===== config.mk =====
export PLATFORM = asap7
export DESIGN_NAME = node_injection_queue
export DESIGN_NICKNAME = d
export VERILOG_FILES = /design/src/rtl/node_injection_queue.sv
export SDC_FILE = /design/constraint.sdc
export NUM_CORES = 1
export LEC_CHECK = 0
export ABC_AREA = 1
export BUFFER_PORTS_ARGS = -buffer_cell BUFx2_ASAP7_75t_R
export CAP_MARGIN = 40
export CORE_ASPECT_RATIO = 1.75
export CORE_MARGIN = 2
export CORE_UTILIZATION = 30
export CORNER = WC
export DETAILED_ROUTE_END_ITERATION = 10
export SLEW_MARGIN = 20
export SYNTH_ARGS = -nofsm -noshare
export SYNTH_HDL_FRONTEND = slang
export SYNTH_SLANG_ARGS = --single-unit

===== constraint.sdc =====
# times in ps, capacitances in fF
create_clock -name clk -period 615 [get_ports clk]
set_input_delay 123 -clock clk [delete_from_list [all_inputs] [get_ports clk]]
set_output_delay 123 -clock clk [all_outputs]
set_load 1 [all_outputs]

===== src/rtl/node_injection_queue.sv =====
// Network interface for one mesh node: a DEPTH-entry injection FIFO feeding the router's
// local input port, a registered ejection stage, and saturating tx/rx/drop statistics.
module node_injection_queue #(
  parameter int DEPTH = 4,
  parameter int CNT_W = 16,
  parameter int PKT_W = 32,
  localparam int AW = $clog2(DEPTH),
  localparam int CW = $clog2(DEPTH + 1)
) (
  input  logic             clk,
  input  logic             reset,
  input  logic [PKT_W-1:0] i_pkt,
  input  logic             i_pkt_val,
  output logic             o_pkt_ready,
  output logic [PKT_W-1:0] o_data,
  output logic             o_data_val,
  input  logic             i_en,
  input  logic [PKT_W-1:0] i_data,
  input  logic             i_data_val,
  output logic [PKT_W-1:0] o_rx_data,
  output logic             o_rx_val,
  output logic [CW-1:0]    o_count,
  output logic             o_full,
  output logic             o_empty,
  output logic [CNT_W-1:0] o_tx_count,
  output logic [CNT_W-1:0] o_rx_count,
  output logic [CNT_W-1:0] o_drop_count
);

  logic [PKT_W-1:0] mem_q [DEPTH];
  logic [AW-1:0]    wr_ptr_q, wr_ptr_d, rd_ptr_q, rd_ptr_d;
  logic [CW-1:0]    count_q, count_d;
  logic [PKT_W-1:0] rx_data_q;
  logic             rx_val_q;
  logic [CNT_W-1:0] tx_cnt_q, tx_cnt_d, rx_cnt_q, rx_cnt_d, drop_cnt_q, drop_cnt_d;
  logic             push, pop, drop;

  // Full is decided on the registered count alone, so a pop in the same cycle cannot make room.
  assign o_full      = (count_q == CW'(DEPTH));
  assign o_empty     = (count_q == '0);
  assign o_pkt_ready = !o_full;
  assign o_data_val  = !o_empty;
  assign o_data      = o_empty ? '0 : mem_q[rd_ptr_q];
  assign o_count     = count_q;
  assign o_rx_data   = rx_data_q;
  assign o_rx_val    = rx_val_q;
  assign o_tx_count  = tx_cnt_q;
  assign o_rx_count  = rx_cnt_q;
  assign o_drop_count = drop_cnt_q;

  assign push = i_pkt_val && !o_full;
  assign pop  = o_data_val && i_en;
  assign drop = i_pkt_val && o_full;

  // DEPTH is a power of two, so pointer wrap is plain overflow.
  always_comb begin
    wr_ptr_d   = wr_ptr_q;
    rd_ptr_d   = rd_ptr_q;
    count_d    = count_q;
    tx_cnt_d   = tx_cnt_q;
    rx_cnt_d   = rx_cnt_q;
    drop_cnt_d = drop_cnt_q;
    if (push) wr_ptr_d = wr_ptr_q + AW'(1);
    if (pop)  rd_ptr_d = rd_ptr_q + AW'(1);
    if (push && !pop)      count_d = count_q + CW'(1);
    else if (pop && !push) count_d = count_q - CW'(1);
    if (pop && tx_cnt_q != '1)          tx_cnt_d   = tx_cnt_q + CNT_W'(1);
    if (i_data_val && rx_cnt_q != '1)   rx_cnt_d   = rx_cnt_q + CNT_W'(1);
    if (drop && drop_cnt_q != '1)       drop_cnt_d = drop_cnt_q + CNT_W'(1);
  end

  always_ff @(posedge clk) begin
    if (reset) begin
      wr_ptr_q   <= '0;
      rd_ptr_q   <= '0;
      count_q    <= '0;
      rx_data_q  <= '0;
      rx_val_q   <= 1'b0;
      tx_cnt_q   <= '0;
      rx_cnt_q   <= '0;
      drop_cnt_q <= '0;
    end else begin
      wr_ptr_q   <= wr_ptr_d;
      rd_ptr_q   <= rd_ptr_d;
      count_q    <= count_d;
      rx_data_q  <= i_data;
      rx_val_q   <= i_data_val;
      tx_cnt_q   <= tx_cnt_d;
      rx_cnt_q   <= rx_cnt_d;
      drop_cnt_q <= drop_cnt_d;
    end
  end

  // Storage is deliberately left out of reset; count gates whether it is ever read.
  always_ff @(posedge clk) begin
    if (push && !reset) mem_q[wr_ptr_q] <= i_pkt;
  end

endmodule


After elaboration in Yosys (flattened, before gate mapping)
Memory sizes are Yosys's and may differ from the RTL's. A register that Yosys moved wholly into a read port is not among the register bits.
Index checks and enable logic that the tools add are counted.
{"block": "classes", "n_reduce_logical": 16, "eq_ne": 4, "muxes": 7, "add_sub_neg": 7}
{"op": "16-bit by 1-bit adder with 16-bit output (second input constant)", "n": 3}
{"op": "16-bit != test (second input constant)", "n": 3}
{"op": "32-bit two-way mux", "n": 1}
{"op": "1-bit logical AND", "n": 9}
{"op": "3-bit two-way mux", "n": 2}
{"op": "1-bit logical NOT", "n": 5}
{"op": "2-bit by 1-bit adder with 2-bit output (second input constant)", "n": 2}
{"op": "2-bit two-way mux", "n": 2}
{"op": "3-bit by 1-bit adder with 3-bit output (second input constant)", "n": 1}
{"op": "3-bit equality test (second input constant)", "n": 1}
{"op": "3-bit logical NOT", "n": 1}
{"op": "3-bit by 1-bit subtractor with 3-bit output (second input constant)", "n": 1}
{"op": "1-bit two-way mux", "n": 2}
{"op": "2-bit nonzero test", "n": 1}
{"block": "totals", "ram_bits": 128, "ff_bits": 88, "elab_cells": 43, "inputBits": 69, "n_memories": 1}
{"memory": "mem_q", "words": 4, "word_bits": 32, "rd": 1, "rd_ports_with_merged_regs": 1, "write_ports": 1, "line_no": "30", "text": "logic [PKT_W-1:0] mem_q [DEPTH];"}

Depth between registers and ports, before layout
Gate-level depths: netlist of the first run.
{"block": "depth", "depth_word": 7, "mapped_depth": 10}

Worst setup path before layout of the first run
Ideal clock, no wire load.
{"block": "synth_path", "path_kind": "register -> register", "start": "register count_q[0] (netlist: o_count[0])", "end": "memory mem_q[0][10]", "period_less_slack_ps": 441.3, "setup_time_ps": 30.0, "path_stages_with_launch": 11, "t_arrival_ps": 411.3, "setup_slack_ps": 173.7, "cell_sequence": "DFFHQNx1 NAND2x2 OA21x2 BUFx6f NAND2x2 INVx2 AND3x1 BUFx3 BUFx6f NAND2x1 NAND2x1"}
{"block": "synth_via", "elab_chain_cells": 6}
{"item": "from (decl)", "line_no": "32", "text": "logic [CW-1:0] count_q, count_d;"}
{"item": "from (signal assigned)", "line_no": "85", "text": "count_q <= count_d;"}
{"item": "3-bit equality test", "line_no": "39", "text": "assign o_full = (count_q == CW'(DEPTH));"}
{"item": "1-bit logical NOT", "line_no": "51", "text": "assign push = i_pkt_val && !o_full;"}
{"item": "1-bit logical AND", "line_no": "51"}
{"item": "1-bit logical AND", "line_no": "96", "text": "if (push && !reset) mem_q[wr_ptr_q] <= i_pkt;"}
{"item": "1-bit two-way mux", "line_no": "96"}
{"item": "1-bit two-way mux (implied by the code)", "line_no": "96"}
{"item": "to (decl)", "line_no": "30"}
No other way between the ends.

Final worst setup path of the first run
{"block": "layout_path", "start": "register count_q[1] (netlist: o_count[1])", "end": "output o_data[3]"}
{"block": "layout_via", "elab_chain_cells": 2}
{"item": "3-bit logical NOT", "line_no": "40", "text": "assign o_empty = (count_q == '0);"}
{"item": "32-bit two-way mux", "line_no": "43", "text": "assign o_data = o_empty ? '0 : mem_q[rd_ptr_q];"}
{"item": "to (decl)", "line_no": "15", "text": "output logic [PKT_W-1:0] o_data,"}
No other way between the ends.

==> results of run 1 <==
-- area by class of cell --
cell class | count | area [um^2] | area share [%]
Inverter | 238 | 10.6 | 5.79
Clock buffer | 20 | 5.15 | 2.80
Timing Repair Buffer | 217 | 16.5 | 8.99
Sequential cell | 218 | 63.6 | 34.6
Tap cell | 226 | 6.59 | 3.59
Multi-Input combinational cell | 860 | 80.5 | 43.8
Clock inverter | 4 | 0.642 | 0.349
-- state kept, by name (all words and copies together) (netlist names), named ones only --
| register | cells |
|---|---|
| mem_q | 128 |
| o_rx_data | 32 |
| o_drop_count | 16 |
| o_rx_count | 16 |
| o_tx_count | 16 |
| o_count | 3 |
| rd_ptr_q | 2 |
| wr_ptr_q | 2 |
| o_rx_val | 1 |
-- worst max-delay path by stage --
stage,end,slack [ps],cells past startpoint
after floorplan,mem_q[0][10]$_DFFE_PP_,174,10
after global placement,o_data[3],87,5
after detailed placement,o_data[3],77,5
after CTS,o_data[3],2,5
after global routing,o_data[30],3,5
final,o_data[3],25,5
-- kinds of logic (layout without fill, tap and decap cells) --
family | Yosys count | after routing | synth area share, %
flops | 218 | 218 | 39.4
xor+xnor | 7 | 7 | 0.696
simple gates | 592 | 592 | 32.9
buf+inv | 307 | 479 | 10.7
compound gates | 261 | 261 | 16.2
-- cell usage after synthesis (all sizes together) --
master and count:
AND3 12, NAND2 432, AND2 52, BUF 69
AOI21 66, AO21 146, DFFHQN 218, OA21 20
NOR2 76, XOR2 6, NAND3 8, OR3 7
INV 238, OAI21 25, AOI211 2, AO31 1
AND4 1, NOR3 4, XNOR2 1, AOI221 1
-- routing by layer --
layer,up-vias,global-route usage [%],wire length (um)
M7,-,0,0
M6,0,0,0
M5,0,1.76,146
M4,84,3.00,440
M3,459,12.9,1870
M2,5787,12.4,1410
M1,4481,-,-
-- where the power goes --
part | total [mW] | leakage [nW] | internal [mW] | switching, mW
Sequential | 0.545 | 612 | 0.494 | 0.0498
Clock | 0.264 | 118 | 0.140 | 0.124
Combinational | 0.468 | 1380 | 0.210 | 0.257
Total | 1.28 | 2110 | 0.844 | 0.431
-- timing repair --
action | CTS | global route
resized for setup | 2 | 2
pin swaps | 1 | 0
hold buffers | 0 | 0
endpoints found under the hold margin | 0 | 0
endpoints found under the setup margin | 28 | 18
setup buffers | 2 | 2
==> qor.csv, run 1 <==
metric;value;unit
status;complete, no violations;
setup-tns-final;0;ps
clk_latency;118;ps
preCtsSetupSlack;77.4;ps
htree_levels;1;
cts_tree;done;
dpl.cell_count;1755;
final_cells;1783;
routed_wl;3870;um
crit_path_max_incr_delay;109;ps
first_pass_iters;4;
cts_buffers;14;
grt_pass1_vias;10600;
crit_path_top_delay_cell;DFFHQNx1;
power_density;6960;mW/mm^2
vias;10800;
path_class;flip-flop to primary output;
fmax;1700;MHz
final_cell_mix;NAND2x1, INVx1, DFFHQNx1;
reg2reg_to;o_tx_count[0]$_SDFFE_PP0P_;
setup.worst_path.start_class;flip-flop;
syn_area_per_cell;0.116;um^2
max_slew_margin;30.4;%
crit_start;o_count[1]$_SDFFE_PP0P_;
nFillCells;2598;
leakage;2110;nW
ioPinCount;189;
cts-root-buf;BUFx8;
n_antenna_cell;0;
place_congestion;0.540;
holdPathStages;2;
track_usage;6.19;%
path_delay_family;flip-flops;
r2r-start;o_count[1]$_SDFFE_PP0P_;
die_h;34.7;um
period_share;95.9;%
slew_violations;0;
core-area;532;um^2
rsz0062_at_grt;false;
ys_warn_count;1;
setup_ws;25.2;ps
worst-path-buf-inv;2;
die_area;747;um^2
tightest_slew;223;ps
final_nets;1618;
drcViolationCount;0;
drtIter0Drc;128;
yosysUniqueCellTypes;27;
yosysTopAreaCell;DFFHQNx1;
worstHoldEndpoint;o_rx_data[20]$_SDFF_PP0_;
path_cells;NAND2x2 > NOR2x2 > BUFx4f > AOI21x1 > BUFx2;
skew;9.90;ps
synthToLayoutAreaGrowth;13.8;%
final_core_util;34.5;%
hold_start;i_data[20];
worst_ep_required_time;492;ps
die_x;21.5;um
ys_seq_area_share;39.4;%
start_util;30.3;%
vias_per_cell;6.06;
rows;113;
overflow;0;
synthTopCellsByArea;DFFHQNx1, NAND2x1, AO21x1;
cap_violations;0;
grt_first_pass_wirelength;5850;um
cp-end-kind;primary output;
port_buffers;188;
reg2reg_depth;9;
clk_pin_slew;25;ps
syn-num-nets;1454;
drive_gt1_share;22.0;%
hpwl;2710;um
min_path_type;input port to flip-flop;
cp_max_fo;15;
synth_top_area_share;39.4;%
regToRegSetupSlack;87;ps
hold_ws;35.2;ps
setup_violations;0;
grt_max_degree;65;
vdd_drop_max;1950;uV
finalCriticalPeriod;590;ps
ys_ff_latch;218;
clkSinkCount;218;
fin_area;184;um^2
postSynthCellCount;1385;
cp.arrival;467;ps
postPlaceCellArea;177;um^2
clock_path_buffers;3;
final_hold_viol_count;0;
final_common_cell;NAND2x1;
syn_area;161;um^2
drtAntennaViolNets;0;
routedWlPerCell;2.17;um
power;1.28;mW
No activity file was read; power rests on OpenSTA's default activity.
==> run 2, diff against run 1 <==
Settings changed: BUFFER_PORTS_ARGS -buffer_cell BUFx2_ASAP7_75t_R to -buffer_cell BUFx4_ASAP7_75t_R.
==> run 2 against run 1 <==
Net effect:
- maximum frequency down 0.27%
- clock power down 4%
- clock-buffer cell count unchanged
- flip-flop and latch count unchanged
- clock skew up 0.20 ps
- non-clock buffer count down 1
- register-to-register slack better by 27 ps
==> qor.csv, run 2 (synthesis gave the netlist of run 1 again) <==
metric;value;unit;change
cts_buffers;14;;unchanged
vdd_drop_max;2360;uV;+21%
drcViolationCount;0;;unchanged
ioPinCount;189;;unchanged
drtAntennaViolNets;0;;unchanged
final_nets;1618;;unchanged
die_area;747;um^2;unchanged
clk_pin_slew;25;ps;about the same
cp_max_fo;19;;+4
largest_register_ffs;128;;unchanged
clock_path_buffers;3;;unchanged
worst_ep_required_time;492;ps;about the same
synthToLayoutAreaGrowth;17.2;%;
place_congestion;0.541;;+0.24%
grt_first_pass_wirelength;5890;um;+0.70%
drive_gt1_share;22.0;%;unchanged
cp.arrival;468;ps;+2 ps
crit_path_max_incr_delay;119;ps;+11 ps
power;1.30;mW;+1.6%
grt_pass1_vias;10700;;+0.59%
setup_violations;0;;unchanged
grt_max_degree;65;;unchanged
hpwl;2740;um;+0.85%
cap_violations;0;;unchanged
cp-endpoint;o_data[4];;
clk_latency;118;ps;about the same
tightest_slew;194;ps;-28.3 ps
final_cell_mix;NAND2x1, INVx1, DFFHQNx1;;
power_density;6860;mW/mm^2;-1.4%
cts_hold_buf;0;;unchanged
max_slew_margin;39.2;%;+8.9 points
reg2reg_to;mem_q[0][28]$_DFFE_PP_;;
r2r-start;o_count[0]$_SDFFE_PP0P_;;
overflow;0;;unchanged
period_share;96.2;%;+0.26 points
crit_path_frequent_cell;AO21x1;;
fin_area;189;um^2;+3.0%
cp-end-kind;primary output;;
reg2reg_depth;8;;-1
rsz0062_at_grt;false;;
drtIter0Drc;175;;+37%
holdPathStages;2;;unchanged
crit_path_top_delay_cell;DFFHQNx2;;
finalCriticalPeriod;591;ps;+1.58 ps
regToRegSetupSlack;114;ps;+27 ps
setup.worst_path.start_class;flip-flop;;
setup-tns-final;0;ps;unchanged
leakage;2340;nW;+11%
track_usage;6.22;%;+0.031 points
die_x;21.5;um;unchanged
path_class;flip-flop to primary output;;
final_cells;1783;;unchanged
regMostFlops;mem_q;;
fmax;1690;MHz;-0.27%
routed_wl;3900;um;+0.70%
final_common_cell;NAND2x1;;
path_cells;INVx6 > BUFx6f > AO21x1 > AO21x1 > AOI21x1 > BUFx4;;
rows;113;;unchanged
clkSinkCount;218;;unchanged
worst-path-buf-inv;3;;+1
min_path_type;input port to flip-flop;;
core-area;532;um^2;unchanged
htree_levels;1;;unchanged
final_hold_viol_count;0;;unchanged
die_h;34.7;um;unchanged
first_pass_iters;5;;+1
dpl.cell_count;1752;;-0.17%
skew;10.1;ps;+0.200 ps
cts_tree;done;;
vias_per_cell;6.05;;-0.18%
hold_start;i_data[1];;
crit_cells;6;;+1
routedWlPerCell;2.18;um;+0.70%
path_delay_family;buffers and inverters;;
slew_violations;0;;unchanged
port_buffers;188;;unchanged
postPlaceCellArea;183;um^2;+3.0%
status;complete, no violations;;
start_util;30.3;%;unchanged
hold_ws;46.8;ps;+11.5 ps
cts-root-buf;BUFx8;;
n_antenna_cell;0;;unchanged
vias;10800;;-0.18%
## run 2: changes by cell type in the layout (fill, tap and decap cells not counted), sizes merged
| cell | change |
|---|---|
| BUF | -1 |
| INV | +1 |
## run 2: worst register-to-register path: stages, from the launching register on
cell      delay [ps]
DFFHQNx1         102
NAND2x2           52
OA21x2            71
NAND2x2           31
INVx2             23
AND3x1            42
BUFx3             88
NAND2x1           42
NAND2x1           23
## run 2: final cells by class
class | instances | area, um^2
flip-flops and latches | 218 | 63.6
well taps | 226 | 6.59
repair buffers | 216 | 22.1
repair inverters | 1 | 0.0875
inverters | 238 | 10.7
multi-input cells | 860 | 80.5
fillers | 2550 | 343
clock buffers | 20 | 4.96
clock inverters | 4 | 0.598
## run 2: repair_timing
item | 4_1_cts | 5_1_grt
gates cloned | 0 | 1
resized for setup | 7 | 5
pin swaps | 0 | 0
endpoints found under the setup margin | 33 | 32
setup buffers | 0 | 6
## run 2: how the worst min path moves through the flow
stage	endpoint	slack (ps)
after floorplan	o_tx_count[15]$_SDFFE_PP0P_	76
after global placement	o_tx_count[15]$_SDFFE_PP0P_	79
after detailed placement	o_tx_count[15]$_SDFFE_PP0P_	79
after CTS	o_rx_data[31]$_SDFF_PP0_	41
after global routing	o_rx_data[31]$_SDFF_PP0_	37
final	o_rx_data[1]$_SDFF_PP0_	47
## run 2: metal layers
| layer | GRT usage, % | part of all wire (%) | vias up | routed length (um) |
|---|---|---|---|---|
| M1 | - | - | 4481 | - |
| M2 | 12.2 | 35 | 5772 | 1350 |
| M3 | 13.1 | 50 | 446 | 1940 |
| M4 | 3.40 | 12 | 90 | 477 |
| M5 | 1.48 | 3.3 | 2 | 127 |
| M6 | 0 | 0 | 0 | 0 |
| M7 | 0 | 0 | - | 0 |
## run 2: where the power goes
part           internal [mW]  leakage [nW]  switching (mW)
sequential             0.494           612          0.0502
clock                  0.133           112           0.121
combinational          0.241          1610           0.256
total                  0.869          2340           0.426
## run 2: stage by stage
| step | setup slack, ps | utilization, % |
|---|---|---|
| floorplan | 174 | - |
| global placement | 95.3 | 34.3 |
| detailed placement | 83.6 | 34.3 |
| CTS | 2.16 | 35.4 |
| global route | 2.22 | 35.5 |
| finish | 23.6 | 35.5 |
